File: config.mk
export PLATFORM = asap7
export DESIGN_NAME = sine_wave_renderer_flat
export DESIGN_NICKNAME = d
export VERILOG_FILES = /design/src/rtl/sine_wave_renderer_if.sv /design/src/rtl/sine_wave_renderer.sv /design/src/flat_wrapper.sv
export SDC_FILE = /design/constraint.sdc
export NUM_CORES = 1
export LEC_CHECK = 0
export BUFFER_PORTS_ARGS = -buffer_cell BUFx2_ASAP7_75t_R
export CORE_ASPECT_RATIO = 1.1
export CORE_UTILIZATION = 30
export CORNER = BC
export DETAILED_ROUTE_END_ITERATION = 7
export GPL_ROUTABILITY_DRIVEN = 0
export SLEW_MARGIN = 20
export SYNTH_ARGS = -nofsm -noshare
export SYNTH_HDL_FRONTEND = slang
export SYNTH_SLANG_ARGS = --single-unit
export TNS_END_PERCENT = 5
File: constraint.sdc
# times in ps, capacitances in fF
create_clock -name vga_clock -period 496 [get_ports vga_clock]
set_input_delay 0 -clock vga_clock [delete_from_list [all_inputs] [get_ports vga_clock]]
set_output_delay 0 -clock vga_clock [all_outputs]
set_load 5 [all_outputs]
File: src/rtl/sine_wave_renderer_if.sv
// Video timing bus from vga_encoder into the pixel renderer.
// The master side (encoder) drives the raster position and syncs.
// The slave side (renderer) consumes them.
interface sine_wave_renderer_if;
    logic [9:0] hcount;
    logic [9:0] vcount;
    logic       hsync;
    logic       vsync;
    logic       at_display_area;

    modport master (output hcount, vcount, hsync, vsync, at_display_area);
    modport slave  (input  hcount, vcount, hsync, vsync, at_display_area);
endinterface

File: src/rtl/sine_wave_renderer.sv
// sine_wave_renderer: draws a scrolling sine-wave band into 4:4:4 RGB.
// Three-stage pixel pipeline (index -> sine ROM -> band test).
// The syncs and the display flag travel alongside the pixel, so every output is 3 cycles behind its input.
// The wave phase advances by 'speed' once per frame, at hcount==0 / vcount==V_ACTIVE.
// Optional feature macro: WAVE_FILL_EN. When it is defined, the area below the band is painted with FILL_COLOR.
module sine_wave_renderer #(
    parameter int CENTER_Y  = 240,
    parameter int THICKNESS = 2,
    parameter int V_ACTIVE  = 480
`ifdef WAVE_FILL_EN
    ,
    parameter logic [11:0] FILL_COLOR = 12'h115
`endif
) (
    input  logic                        vga_clock,
    input  logic                        reset,
    sine_wave_renderer_if.slave         vga_in,
    input  logic [3:0]                  speed,
    input  logic [1:0]                  amp_shift,
    input  logic [11:0]                 wave_color,
    output logic [3:0]                  vga_r,
    output logic [3:0]                  vga_g,
    output logic [3:0]                  vga_b,
    output logic                        hsync_out,
    output logic                        vsync_out,
    output logic                        frame_tick,
    output logic [7:0]                  phase
);

    localparam logic signed [10:0] CENTER = 11'(CENTER_Y);
    localparam logic signed [10:0] THK    = 11'(THICKNESS);

    // First quarter of round(127*sin(2*pi*k/256)), k = 0..64; the rest follows by symmetry.
    localparam logic [6:0] QUARTER_SINE [0:64] = '{
        7'd0,   7'd3,   7'd6,   7'd9,   7'd12,  7'd16,  7'd19,  7'd22,
        7'd25,  7'd28,  7'd31,  7'd34,  7'd37,  7'd40,  7'd43,  7'd46,
        7'd49,  7'd51,  7'd54,  7'd57,  7'd60,  7'd63,  7'd65,  7'd68,
        7'd71,  7'd73,  7'd76,  7'd78,  7'd81,  7'd83,  7'd85,  7'd88,
        7'd90,  7'd92,  7'd94,  7'd96,  7'd98,  7'd100, 7'd102, 7'd104,
        7'd106, 7'd107, 7'd109, 7'd111, 7'd112, 7'd113, 7'd115, 7'd116,
        7'd117, 7'd118, 7'd120, 7'd121, 7'd122, 7'd122, 7'd123, 7'd124,
        7'd125, 7'd125, 7'd126, 7'd126, 7'd126, 7'd127, 7'd127, 7'd127,
        7'd127
    };

    // Full-period sample derived from the quarter table.
    // Odd quadrants mirror the quarter table; the upper half is negated.
    function automatic logic signed [7:0] sine_entry(input logic [7:0] idx);
        logic [6:0] mag;
        if (idx[6]) begin
            mag = QUARTER_SINE[7'd64 - {1'b0, idx[5:0]}];
        end else begin
            mag = QUARTER_SINE[{1'b0, idx[5:0]}];
        end
        return idx[7] ? -$signed({1'b0, mag}) : $signed({1'b0, mag});
    endfunction

    logic signed [7:0] sine_rom [0:255];

    genvar gi;
    generate
        for (gi = 0; gi < 256; gi++) begin : g_rom
            assign sine_rom[gi] = sine_entry(8'(gi));
        end
    endgenerate

    // Frame phase state
    logic [7:0]  phase_q;
    logic        frame_tick_q;
    logic        boundary_d;

    // Stage 1 registers
    logic [7:0]  idx_q;
    logic [9:0]  vcount_s1_q;
    logic        hsync_s1_q, vsync_s1_q, disp_s1_q;
    logic [1:0]  amp_s1_q;
    logic [11:0] color_s1_q;

    // Stage 2 registers
    logic signed [7:0] sine_q;
    logic [9:0]  vcount_s2_q;
    logic        hsync_s2_q, vsync_s2_q, disp_s2_q;
    logic [1:0]  amp_s2_q;
    logic [11:0] color_s2_q;

    // Stage 3 (output) registers
    logic [11:0] rgb_q;
    logic        hsync_q, vsync_q;

    // Stage 3 combinational terms
    logic signed [10:0] sine_ext_d;
    logic signed [10:0] wave_y_d;
    logic signed [10:0] dist_d;
    logic               in_band_d;
    logic [11:0]        bg_d;
    logic [11:0]        pixel_d;

    assign boundary_d = (vga_in.hcount == 10'd0) && (vga_in.vcount == 10'(V_ACTIVE));

    // Phase advances once per frame; speed only matters on the boundary cycle.
    always_ff @(posedge vga_clock) begin
        if (reset) begin
            phase_q      <= 8'd0;
            frame_tick_q <= 1'b0;
        end else begin
            frame_tick_q <= boundary_d;
            if (boundary_d) begin
                phase_q <= phase_q + {4'd0, speed};
            end
        end
    end

    // Stage 1: table index from the column (4-pixel steps) plus phase; carry the rest along.
    always_ff @(posedge vga_clock) begin
        if (reset) begin
            idx_q       <= 8'd0;
            vcount_s1_q <= 10'd0;
            hsync_s1_q  <= 1'b0;
            vsync_s1_q  <= 1'b0;
            disp_s1_q   <= 1'b0;
            amp_s1_q    <= 2'd0;
            color_s1_q  <= 12'd0;
        end else begin
            idx_q       <= vga_in.hcount[9:2] + phase_q;
            vcount_s1_q <= vga_in.vcount;
            hsync_s1_q  <= vga_in.hsync;
            vsync_s1_q  <= vga_in.vsync;
            disp_s1_q   <= vga_in.at_display_area;
            amp_s1_q    <= amp_shift;
            color_s1_q  <= wave_color;
        end
    end

    // Stage 2: registered sine ROM read.
    always_ff @(posedge vga_clock) begin
        if (reset) begin
            sine_q      <= 8'sd0;
            vcount_s2_q <= 10'd0;
            hsync_s2_q  <= 1'b0;
            vsync_s2_q  <= 1'b0;
            disp_s2_q   <= 1'b0;
            amp_s2_q    <= 2'd0;
            color_s2_q  <= 12'd0;
        end else begin
            sine_q      <= sine_rom[idx_q];
            vcount_s2_q <= vcount_s1_q;
            hsync_s2_q  <= hsync_s1_q;
            vsync_s2_q  <= vsync_s1_q;
            disp_s2_q   <= disp_s1_q;
            amp_s2_q    <= amp_s1_q;
            color_s2_q  <= color_s1_q;
        end
    end

    // Wave row for this column, and the signed row distance from it.
    // A positive distance means the pixel lies below the band on screen.
    assign sine_ext_d = {{3{sine_q[7]}}, sine_q};
    assign wave_y_d   = CENTER - (sine_ext_d >>> amp_s2_q);
    assign dist_d     = $signed({1'b0, vcount_s2_q}) - wave_y_d;
    assign in_band_d  = (dist_d >= -THK) && (dist_d <= THK);

`ifdef WAVE_FILL_EN
    assign bg_d = (dist_d > THK) ? FILL_COLOR : 12'h000;
`else
    assign bg_d = 12'h000;
`endif

    assign pixel_d = in_band_d ? color_s2_q : bg_d;

    // Stage 3: blank outside the visible area; the syncs leave in step with the pixel.
    always_ff @(posedge vga_clock) begin
        if (reset) begin
            rgb_q   <= 12'd0;
            hsync_q <= 1'b0;
            vsync_q <= 1'b0;
        end else begin
            rgb_q   <= disp_s2_q ? pixel_d : 12'h000;
            hsync_q <= hsync_s2_q;
            vsync_q <= vsync_s2_q;
        end
    end

    assign vga_r      = rgb_q[11:8];
    assign vga_g      = rgb_q[7:4];
    assign vga_b      = rgb_q[3:0];
    assign hsync_out  = hsync_q;
    assign vsync_out  = vsync_q;
    assign frame_tick = frame_tick_q;
    assign phase      = phase_q;

endmodule

File: src/flat_wrapper.sv
// flat-port wrapper written by rule: the top's interface ports become plain ports
module sine_wave_renderer_flat 
#(
    parameter int CENTER_Y  = 240,
    parameter int THICKNESS = 2,
    parameter int V_ACTIVE  = 480

)
  (vga_clock, reset, speed, amp_shift, wave_color, vga_r, vga_g, vga_b, hsync_out, vsync_out, frame_tick, phase, vga_in_hcount, vga_in_vcount, vga_in_hsync, vga_in_vsync, vga_in_at_display_area);
  sine_wave_renderer_if vga_in_i ();
  input  logic vga_clock;
  input  logic reset;
  input  logic [3:0] speed;
  input  logic [1:0] amp_shift;
  input  logic [11:0] wave_color;
  output logic [3:0] vga_r;
  output logic [3:0] vga_g;
  output logic [3:0] vga_b;
  output logic hsync_out;
  output logic vsync_out;
  output logic frame_tick;
  output logic [7:0] phase;
  input wire logic [$bits(vga_in_i.hcount)-1:0] vga_in_hcount;
  input wire logic [$bits(vga_in_i.vcount)-1:0] vga_in_vcount;
  input wire logic [$bits(vga_in_i.hsync)-1:0] vga_in_hsync;
  input wire logic [$bits(vga_in_i.vsync)-1:0] vga_in_vsync;
  input wire logic [$bits(vga_in_i.at_display_area)-1:0] vga_in_at_display_area;
  assign vga_in_i.hcount = vga_in_hcount;
  assign vga_in_i.vcount = vga_in_vcount;
  assign vga_in_i.hsync = vga_in_hsync;
  assign vga_in_i.vsync = vga_in_vsync;
  assign vga_in_i.at_display_area = vga_in_at_display_area;
  sine_wave_renderer #(.CENTER_Y(CENTER_Y), .THICKNESS(THICKNESS), .V_ACTIVE(V_ACTIVE)) u_core (.vga_clock(vga_clock), .reset(reset), .vga_in(vga_in_i), .speed(speed), .amp_shift(amp_shift), .wave_color(wave_color), .vga_r(vga_r), .vga_g(vga_g), .vga_b(vga_b), .hsync_out(hsync_out), .vsync_out(vsync_out), .frame_tick(frame_tick), .phase(phase));
endmodule
=== After elaboration in Yosys (flattened, before gate mapping) ===
Memories as Yosys holds them, arrays and structs flattened. A register that Yosys moved wholly into a read port is not among the register bits.
Cells that the tools add are included.

* Memories kept: 1
* Bits in read-only memories: 2048
* Flip-flop bits (word level): 85
* Output and inout bits: 23
* Word-level logic and storage cells: 34

{| class="wikitable"
|+ Memories
! name !! words !! width !! read ports !! clocked after Yosys merged registers in !! wr ports !! RTL line !! text
|-
| (name not given) || 256 || 8 || 1 || 1 || 0 || sine_wave_renderer.sv:145 || <nowiki>sine_q <= sine_rom[idx_q];</nowiki>
|}

* Reduce and logical (&&, ||, !) cells: 4
* $lt $le $gt $ge: 2
* Bitwise logic cells: 3
* Equal/unequal tests: 1
* Shift operators: 1
* $add $sub $neg: 4

{| class="wikitable"
|+ Operator list
! cell !! count
|-
| >= comparator 11 x 2 -> 1 bit, second input constant || 1
|-
| <= comparator 11 x 3 -> 1 bit, second input constant || 1
|-
| >>> shifter 8 x 2 -> 11 bit || 1
|-
| subtractor 11 bit || 1
|-
| subtractor 9 x 11 -> 11 bit, first input constant || 1
|-
| equality test 10 x 9 -> 1 bit, second input constant || 1
|-
| logical NOT 10 bit || 1
|-
| inverter 8 -> 9 bit || 1
|-
| adder 8 x 4 -> 8 bit || 1
|-
| adder 8 bit || 1
|-
| OR reduction 3 bit || 1
|-
| logical AND 1 bit || 2
|-
| inverter 1 bit || 2
|}

=== Longest topological paths before layout ===
Gate-level depths: netlist of run 1.

* Depth in word-level cells: 7
* Gate-level depth with buffers: 15
* Depth with buffers taken out: 15

=== Worst setup path before layout of run 1 ===
OpenSTA, ideal clock, no wires.

* Path type: flip-flop to flip-flop
* Start point: register u_core.amp_s2_q[1]
* End point: register u_core.rgb_q[10]
* Required time: 481.0 ps
* Stages on the path, launching flop included: 16
* Path slack: 106.1 ps
* Arrival: 374.9 ps
* Buffers on the path: 2
* Cell sequence: DFFHQNx1 > BUFx6f > NAND2x1 > OA211x2 > AO21x1 > XNOR2x2 > AND2x2 > FAx1 > MAJx2 > OA222x2 > OA31x2 > OA211x2 > XNOR2x1 > AND4x2 > BUFx4f > OA21x2

* Longest elaborated chain between the ends: 7
* Elaborated cells between the ends (all ways): 8
* Those cells by class: 2 x add/sub; 2 x order compare; 1 x shift; 1 x bitwise; 2 x reduce/logical

{| class="wikitable"
|+ Ends and longest elaborated chain
! element !! RTL line !! text
|-
| start, declared || sine_wave_renderer.sv:83 || <nowiki>logic [1:0] amp_s2_q;</nowiki>
|-
| start signal, assigned || sine_wave_renderer.sv:150 || <nowiki>amp_s2_q <= amp_s1_q;</nowiki>
|-
| >>> shifter 8 x 2 -> 11 bit (*) || sine_wave_renderer.sv:158 || <nowiki>assign wave_y_d = CENTER - (sine_ext_d >>> amp_s2_q);</nowiki>
|-
| subtractor 9 x 11 -> 11 bit (*) || sine_wave_renderer.sv:158 ||
|-
| subtractor 11 bit (*) || sine_wave_renderer.sv:159 || <nowiki>assign dist_d = $signed({1'b0, vcount_s2_q}) - wave_y_d;</nowiki>
|-
| >= comparator 11 x 2 -> 1 bit / <= comparator 11 x 3 -> 1 bit (equally long branches) || sine_wave_renderer.sv:160 || <nowiki>assign in_band_d = (dist_d >= -THK) && (dist_d <= THK);</nowiki>
|-
| logical AND 1 bit (*) || sine_wave_renderer.sv:160 ||
|-
| inverter 1 bit (no line) (*) || n/a ||
|-
| OR reduction 3 bit (no line) (*) || n/a ||
|-
| end signal, assigned || sine_wave_renderer.sv:177 || <nowiki>rgb_q <= disp_s2_q ? pixel_d : 12'h000;</nowiki>
|-
| end, declared || sine_wave_renderer.sv:87 || <nowiki>logic [11:0] rgb_q;</nowiki>
|}

Every way passes the cells marked *; elsewhere a longest branch is shown, timed or not.
A chain may end at the register's enable or synchronous reset.

=== Worst setup path in the final report of run 1 ===
* Start point: register u_core.amp_s2_q[1]
* End point: register u_core.rgb_q[8]

The elaborated chain is that of the path after synthesis.

==> results of run 1 <==
-- worst max-delay path, cell delays in order (launching register included) --
cell	delay [ps]
DFFHQNx1	78
INVx2	25
AOI21x1	15
AO21x1	19
XNOR2x2	29
AND2x2	21
FAx1	30
MAJx2	25
OA222x2	31
OA31x2	24
OA211x2	24
XNOR2x1	18
AND4x2	38
OA21x2	22
-- worst max-delay path by stage --
stage / start / endpoint / cells after the start
2_1_floorplan: u_core.amp_s2_q[1] / u_core.rgb_q[10] / 15
3_3_place_gp: u_core.amp_s2_q[1] / u_core.rgb_q[10] / 13
3_5_place_dp: u_core.amp_s2_q[1] / u_core.rgb_q[7] / 13
4_1_cts: u_core.amp_s2_q[1] / u_core.rgb_q[7] / 13
5_1_grt: u_core.amp_s2_q[1] / u_core.rgb_q[2] / 13
6_report: u_core.amp_s2_q[1] / u_core.rgb_q[8] / 13
-- placed cells by master (no fill, tap or decap), types with 19 or more instances in the layout --
master      n
AND2x2     58
AND3x1     20
AO21x1     61
BUFx2     206
DFFHQNx1   93
INVx1      80
NAND2x1    38
NOR2x1     63
OA211x2    34
OA21x2     42
OR3x1      31
XNOR2x2    19
-- stage by stage --
stage,util,area (um^2)
CTS,0.367,107
global route,0.367,107
floorplan,-,89.2
global placement,0.324,94.4
detailed placement,0.324,94.4
finish,0.367,107
-- cell usage after synthesis, types with 17 or more instances --
library cell / instances / area share
AO221x1: 17 / 0.028
NOR2x1: 63 / 0.062
AND3x1: 20 / 0.020
OA21x2: 42 / 0.048
OA211x2: 34 / 0.044
BUFx2: 47 / 0.038
DFFHQNx1: 93 / 0.30
INVx1: 80 / 0.039
NAND2x1: 38 / 0.037
OR3x1: 31 / 0.030
AND2x2: 58 / 0.057
XNOR2x2: 19 / 0.034
AO21x1: 61 / 0.060
-- power by group through the flow --
| stage | clock (W) | sequential, W | combinational (W) |
|---|---|---|---|
| global placement | 0 | 0.000313 | 0.000181 |
| CTS | 0.000197 | 0.000302 | 0.000205 |
| floorplan | 0 | 0.000308 | 0.000164 |
| detailed placement | 0 | 0.000313 | 0.000181 |
| global route | 0.000205 | 0.000303 | 0.000215 |
| finish | 0.000195 | 0.000302 | 0.000207 |
-- cell families after synthesis --
| group | count (synthesis) | synth area share |
|---|---|---|
| XOR/XNOR | 31 | 0.0567 |
| buffers and inverters | 135 | 0.0876 |
| flip-flops | 93 | 0.304 |
| adder cells (fa/ha/maj) | 14 | 0.0288 |
| AND/OR/NAND/NOR | 250 | 0.255 |
| AO/OA/AOI/OAI | 210 | 0.268 |
-- repair_timing --
action,CTS,global route
hold buffers,141,0
endpoints found under the hold margin,40,0
setup endpoints to repair,0,0
-- routing by layer --
metal,vias to the layer above,part of all wire,global-route usage
M2,3846,0.36,0.138
M5,2,0.030,0.0157
M4,61,0.069,0.0168
M3,341,0.54,0.150
M7,-,0,0
M1,2804,-,-
M6,0,0,0
-- area by class of cell --
| class | count | share of cell area |
|---|---|---|
| multi-input combinational | 505 | 0.507 |
| sequential | 93 | 0.254 |
| timing repair buffer | 214 | 0.148 |
| tap | 132 | 0.0360 |
| inverter | 82 | 0.0342 |
| clock buffer | 10 | 0.0127 |
| clock inverter | 6 | 0.00859 |
-- sequential cells by signal, summed over array words and instances (netlist names) --
register            cells
u_core.disp_s2_q        1
u_core.vcount_s1_q     10
u_core.color_s2_q      12
u_core.vsync_s1_q       1
u_core.vsync_s2_q       1
u_core.sine_q           8
u_core.idx_q            8
u_core.phase            8
u_core.vcount_s2_q     10
u_core.rgb_q           12
u_core.amp_s2_q         2
u_core.hsync_out        1
u_core.amp_s1_q         2
u_core.frame_tick       1
u_core.color_s1_q      12
u_core.disp_s1_q        1
u_core.vsync_out        1
u_core.hsync_s1_q       1
u_core.hsync_s2_q       1
==> results.json, run 1 <==
{
  "status": "complete, no violations",
  "setup_viol": 0,
  "maxCapViolCount": 0,
  "r2r-end": "u_core.rgb_q[8]",
  "max-vdd-ir-drop_v": 0.00213,
  "critPathArrivalTime_ps": 452,
  "rr_worst_depth": 13,
  "holdWs_ps": 3.17,
  "postCtsSetupBuffers": 0,
  "power.clock.fraction": 0.277,
  "area_growth_pct": 19.9,
  "synth_nets": 786,
  "layoutNonFillerInstCount": 1042,
  "cts_max_level": 3,
  "initialDrtViolationCount": 145,
  "holdCritStartpoint": "reset",
  "yosysWarnings": 1,
  "grt_setup_unrepaired": "false",
  "min_period_ps": 409,
  "synth_area_per_cell_um2": 0.122,
  "finalCritPeriodShare": 0.824,
  "critPathKind": "flop to flop",
  "cts_max_path_buffers": 2,
  "antennaDiodeCount": 0,
  "intPower_w": 0.000484,
  "pwr-share-seq": 0.429,
  "wl_m4_um": 142,
  "grt-ovfl-total": 0,
  "clock_sinks": 93,
  "vias": 7054,
  "io_buffers": 65,
  "drc": 0,
  "cp-start-kind": "flop",
  "row_count": 66,
  "die_h_um": 20.1,
  "cellLeakagePower_nw": 67.0,
  "slew_viol_final": 0,
  "track_usage": 0.0668,
  "cts_tree": "done",
  "hold_path_class": "input port to flop",
  "p_per_area_nw_per_um2": 6590,
  "die-area_um2": 370,
  "fill_cells": 1364,
  "antenna_left": 0,
  "dr_wl_m3_um": 1110,
  "seq_area_um2": 27.1,
  "cp-end-kind": "flop",
  "clkSlewWorstSetupHoldPaths_ps": 22,
  "max_freq_mhz": 2450,
  "crit_required_ps": 539,
  "clk_latency_ps": 51,
  "async_flop_share": 0,
  "initial_core_util": 0.306,
  "multi_input_area_um2": 54.2,
  "cts.repair.resized": 0,
  "fin_setup_tns_ps": 0,
  "min_path_cells": 2,
  "drt-total-wl_um": 2060,
  "grt_first_pass_wirelength_um": 3250,
  "nNetsFinal": 958,
  "dp_cells": 885,
  "wl_per_cell_um": 1.98,
  "routed_via_density": 6.77,
  "ys_seq_area_frac": 0.304,
  "dpl.hpwl_um": 1400,
  "layout-drive-gt1-share": 0.467,
  "setup_slack_ps": 87.5,
  "hold_end": "u_core.idx_q[2]",
  "cts_buffers": 9,
  "grt_max_degree": 44,
  "syn-instance-count": 733,
  "tightestPinTransition_ps": 193,
  "reg2reg_from": "u_core.amp_s2_q[1]",
  "yosysUniqueCellTypes": 44,
  "cts_root_buf": "BUFx4",
  "dr.pass1.iters": 4,
  "wl_m2_um": 751,
  "slew_headroom": 0.398,
  "power_w": 0.000704,
  "p_comb_frac": 0.293,
  "synth_seq_cells": 93,
  "p_sw_frac": 0.314,
  "syn_area_um2": 89.2,
  "dp_worst_setup_slack_ps": 85.0,
  "die_x_um": 18.4,
  "synthFlopType": "DFFHQNx1",
  "critPathMaxFanout": 15,
  "skew_ps": 4.20,
  "power.switching_w": 0.000221,
  "reg2reg_slack_ps": 87,
  "pin_count": 66,
  "coreArea_um2": 292,
  "grt_pass1_vias": 6634,
  "hold_viol_final": 0
}
Note: power is estimated with default switching activity, not from simulation.
==> inputs of run 2 (changes only) <==
ABC_AREA = 1   (was not set)
clock period = 340 ps   (was 496 ps; I/O delays follow)
==> run 2 against run 1 <==
  * Critical path depth rose by 6
  * Clock power rose by 47%
  * Power rose by 50%
  * Largest cell class unchanged
  * First-iteration DRC count is 26% lower
  * Largest power group unchanged
==> results.json, run 2 <==
{
  "status": "complete, no violations",
  "drc": 0,
  "clkSlewWorstSetupHoldPaths_ps": 23,
  "finalCritPeriodShare": 0.960,
  "async_flop_share": 0,
  "nNetsFinal": 1037,
  "synth_area_leaders": "DFFHQNx1, NOR2x1, NAND2x1",
  "cp-start-kind": "flop",
  "max_freq_mhz": 3060,
  "area_growth_pct": 24.7,
  "hold_path_class": "input port to flop",
  "yosysTopAreaCell": "DFFHQNx1",
  "io_buffers": 65,
  "pin_count": 66,
  "clk_latency_ps": 50,
  "max-vdd-ir-drop_v": 0.00414,
  "wl_m4_um": 124,
  "wl_per_cell_um": 1.75,
  "cts_root_buf": "BUFx4",
  "slew_headroom": 0.461,
  "netlist.area_leader.share": 0.297,
  "yosysMostFrequentCell": "INVx1",
  "slew_viol_final": 0,
  "grt_first_pass_wirelength_um": 3220,
  "dp_worst_setup_slack_ps": 0.858,
  "power_w": 0.00105,
  "synth_seq_cells": 93,
  "antennaDiodeCount": 0,
  "holdWs_ps": 1.89,
  "top_layer_used": "M5",
  "setup_slack_ps": 13.6,
  "yosys-top-cells-count": "INVx1, NOR2x1, DFFHQNx1",
  "die_x_um": 18.6,
  "dr_wl_m3_um": 1080,
  "yosysUniqueCellTypes": 37,
  "critPathKind": "flop to flop",
  "drt-total-wl_um": 1970,
  "cp_slowest_cell": "DFFHQNx1",
  "path_cells": "BUFx6f -> BUFx6f -> NOR2x2 -> INVx2 -> BUFx3 -> NAND3x1 -> AOI21x1 -> NOR2x2 -> FAx1 -> AOI21x1 -> AOI21x1 -> XOR2x1 -> NAND2x1 -> NOR2x1 -> NAND2x1 -> OAI21x1 -> NAND2x2 -> BUFx6f -> NOR3x2",
  "coreArea_um2": 300,
  "cts_buffers": 9,
  "synthFlopType": "DFFHQNx1",
  "antenna_left": 0,
  "yosysWarnings": 1,
  "cellLeakagePower_nw": 70.6,
  "reg2reg_from": "u_core.amp_s2_q[0]",
  "grt-ovfl-total": 0,
  "min_period_ps": 326,
  "dr.pass1.iters": 4,
  "row_count": 67,
  "cts_max_level": 3,
  "final_common_cell": "BUFx2",
  "path_buf_inv": 5,
  "cp_top_family": "simple AND/OR/NAND/NOR gates",
  "clock_sinks": 93,
  "ys_seq_area_frac": 0.297,
  "place_area_um2": 99.9,
  "syn_area_um2": 91.5,
  "maxCapViolCount": 0,
  "syn-instance-count": 754,
  "cts_max_path_buffers": 2,
  "layout-drive-gt1-share": 0.408,
  "holdCritStartpoint": "vga_in_hcount[9]",
  "critPathArrivalTime_ps": 374,
  "cp-end-kind": "flop",
  "grt_max_degree": 34,
  "vias": 6914,
  "skew_ps": 3.68,
  "startpoint": "u_core.amp_s2_q[0]",
  "synth_nets": 807,
  "wl_m2_um": 688,
  "p_per_area_nw_per_um2": 9240,
  "synth_area_per_cell_um2": 0.121,
  "die_h_um": 20.3,
  "setup_viol": 0,
  "final_cell_mix": "BUFx2, INVx1, NOR2x1",
  "tightestPinTransition_ps": 173,
  "hold_viol_final": 0,
  "dpl.hpwl_um": 1450,
  "grt_pass1_vias": 6859,
  "routed_via_density": 6.16,
  "cts_tree": "done",
  "track_usage": 0.0651,
  "initial_core_util": 0.305,
  "reg_top3": "u_core.color_s1_q: 12 flops, u_core.color_s2_q: 12 flops, u_core.rgb_q: 12 flops",
  "critPathMaxFanout": 6,
  "crit_required_ps": 388,
  "initialDrtViolationCount": 108,
  "fin_area_um2": 114,
  "slowest_delay_ps": 43,
  "die-area_um2": 379
}
==> run 2: cell families (layout without fill, tap and decap cells) <==
logic type                 Yosys count  after routing  share of synthesized area
buffers and inverters              152            387                     0.0939
AOI/OAI and AO/OA                  194            194                      0.233
xor gates and xnor gates            13             13                     0.0233
adders and majority gates           10             10                     0.0223
DFF                                 93             93                      0.297
and+or+nand+nor                    292            292                      0.331
==> run 2: path summary, 6_finish.rpt <==
kind | endpoint | slack (ps) | depth (start not counted)
min reg2reg | u_core.color_s2_q[9] | 31 | 1
max reg2reg | u_core.rgb_q[5] | 14 | 19
min | u_core.idx_q[7] | 2 | 5
max | u_core.rgb_q[5] | 14 | 19
==> run 2: area by class of cell <==
cell class | instances | area, um^2
clock buffer | 11 | 1.47
multi-input combinational | 509 | 55.8
sequential | 93 | 27.1
clock inverter | 5 | 0.962
tap | 134 | 3.91
fill | 1396 | 186
timing repair buffer | 252 | 19.3
inverter | 119 | 5.39
==> run 2: layer usage <==
metal  vias to the layer above  GRT usage
M7                           -          0
M3                         285      0.149
M1                        2870          -
M5                           0     0.0166
M6                           0          0
M2                        3689      0.132
M4                          70     0.0155
==> run 2: power by group <==
part           internal (W)  leakage, nW  total [W]  switching [W]
sequential         0.000424         15.0   0.000439      0.0000151
combinational      0.000152         53.9   0.000327       0.000176
clock              0.000123         1.68   0.000287       0.000164
total              0.000699         70.6    0.00105       0.000354
==> run 2: metrics by stage <==
step,cells,TNS (ps),utilization
3_5_place_dp,951,0,0.333
6_report,1123,0,0.380
5_1_grt,1123,-3.64,0.380
2_1_floorplan,754,-13.9,-
3_3_place_gp,951,0,0.333
4_1_cts,1114,0,0.377
==> run 2: tightest hold or removal path, cell delays in order <==
cell,delay (ps)
BUFx2,10
BUFx2,14
XOR2x2,17
XOR2x2,16
NOR2x1,6
==> run 2: repair_timing <==
item,in CTS,in global routing
hold buffers,147,0
endpoints found under the setup margin,0,12
setup buffers,0,8
resized for setup,0,5
hold endpoints to repair,58,0
==> inputs of run 3 (changes only) <==
CORE_UTILIZATION = 50   (was 30)
PLACE_DENSITY = 0.73   (was not set)
RECOVER_POWER = 50   (was not set)
==> run 3 against run 2 <==
  * Fmax shrank 0.68%
  * Sequential share of layout area grew 0.50 points
  * Critical path depth is the same
  * Critical path type unchanged
  * Largest cell class unchanged
  * Largest power group unchanged
==> results.json, run 3 (synthesized netlist as in run 2, its figures left out) <==
{
  "critPathKind": "flop to flop",
  "slew_headroom": 0.380,
  "crit_required_ps": 386,
  "holdCritStartpoint": "speed[1]",
  "skew_ps": 3.39,
  "cts_root_buf": "BUFx4",
  "startpoint": "u_core.amp_s2_q[0]",
  "cellLeakagePower_nw": 69.3,
  "final_cell_mix": "BUFx2, INVx1, NOR2x1",
  "min_period_ps": 329,
  "die_x_um": 14.9,
  "final_common_cell": "BUFx2",
  "drc": 0,
  "pin_count": 66,
  "antennaDiodeCount": 0,
  "grt-ovfl-total": 0,
  "dp_cells": 914,
  "slew_viol_final": 0,
  "fin_setup_tns_ps": 0,
  "power.clock.fraction": 0.241,
  "grt_pass1_vias": 6932,
  "cts_tree": "done",
  "clk_latency_ps": 49,
  "grt_max_degree": 48,
  "maxCapViolCount": 0,
  "layoutNonFillerInstCount": 1082,
  "critPathMaxFanout": 9,
  "setup_viol": 0,
  "drt-total-wl_um": 1900,
  "layout-drive-gt1-share": 0.402,
  "initialDrtViolationCount": 145,
  "io_buffers": 65,
  "dr.pass1.iters": 3,
  "vias": 6984,
  "track_usage": 0.0976,
  "hold_viol_final": 0,
  "cts_max_level": 3,
  "critPathArrivalTime_ps": 375,
  "antenna_left": 0,
  "dpl.hpwl_um": 1370,
  "power.switching_w": 0.000343,
  "max_freq_mhz": 3040,
  "cts_buffers": 9,
  "fin_util": 0.619,
  "area_growth_pct": 22.2,
  "hold_path_class": "input port to flop",
  "p_per_area_nw_per_um2": 9010,
  "power_w": 0.00101,
  "finalCritPeriodShare": 0.967,
  "cp-end-kind": "flop",
  "routed_via_density": 6.45,
  "pwr-share-seq": 0.437,
  "nNetsFinal": 1026,
  "die_h_um": 16.2,
  "clkSlewWorstSetupHoldPaths_ps": 22,
  "reg2reg_from": "u_core.amp_s2_q[0]",
  "status": "complete, no violations",
  "clock_sinks": 93,
  "p_comb_frac": 0.322,
  "initial_core_util": 0.507,
  "grt_first_pass_wirelength_um": 3120,
  "p_sw_frac": 0.340,
  "reg_top3": "u_core.color_s1_q: 12 flops, u_core.color_s2_q: 12 flops, u_core.rgb_q: 12 flops",
  "row_count": 52,
  "intPower_w": 0.000664,
  "fill_cells": 863,
  "tightestPinTransition_ps": 199,
  "cts_max_path_buffers": 2,
  "die-area_um2": 241,
  "wl_per_cell_um": 1.75,
  "coreArea_um2": 180,
  "max-vdd-ir-drop_v": 0.00339,
  "cp-start-kind": "flop"
}
[run 3: timing repair]
action                                  CTS  global route
setup buffers                             0             7
resized for setup                         0             9
endpoints found under the hold margin    41             0
hold buffers                            145             0
endpoints found under the setup margin    0            12
[run 3: worst paths after layout]
| kind | cells after the start | end | slack, ps |
|---|---|---|---|
| setup / recovery | 19 | u_core.rgb_q[0] | 11 |
| hold / removal | 6 | u_core.phase[1] | 5 |
| setup reg to reg | 19 | u_core.rgb_q[0] | 11 |
| hold reg to reg | 1 | u_core.color_s2_q[6] | 31 |
[run 3: final cells by class]
class	count	area [um^2]	share of cell area
clock buffer	11	1.15	0.0103
multi-input combinational	509	55.8	0.499
clock inverter	5	0.729	0.00652
inverter	119	5.37	0.0480
timing repair buffer	241	18.5	0.166
sequential	93	27.1	0.243
tap	104	3.03	0.0271
[run 3: worst max-delay path, cell delays in order, from the launching register on]
cell      delay [ps]
DFFHQNx1          45
BUFx6f            19
INVx4             13
NOR2x1            11
OAI21x1           11
AOI21x1           14
NOR2x2            11
NAND2x1           10
INVx1             12
FAx1              20
AOI21x1           20
AOI21x1           20
XOR2x1            26
NAND2x1           14
NOR2x1             9
NAND2x1           10
OAI21x1           11
NAND2x2           15
BUFx6f            20
NOR3x1            10
[run 3: routing by layer]
metal	GRT usage	wire, um
M7	0	0
M6	0	0
M5	0.0293	82
M4	0.0220	145
M3	0.235	1080
M2	0.181	587
[run 3: per-stage QoR]
stage                     hold slack, ps  cell area (um^2)  worst slack, ps
final                               5.38               112             11.4
after global routing                5.19               112           -0.706
after CTS                           3.92               111             3.41
after detailed placement            14.0              98.3            0.774
after global placement              13.9              98.3             7.08
after floorplan                     1.35              91.5            -1.39
[run 3: power groups by stage]
stage               sequential (W)  combinational, W  clock [W]
finish                    0.000440          0.000324   0.000243
global route              0.000441          0.000336   0.000258
CTS                       0.000440          0.000315   0.000244
detailed placement        0.000455          0.000281          0
global placement          0.000455          0.000278          0
floorplan                 0.000454          0.000248          0
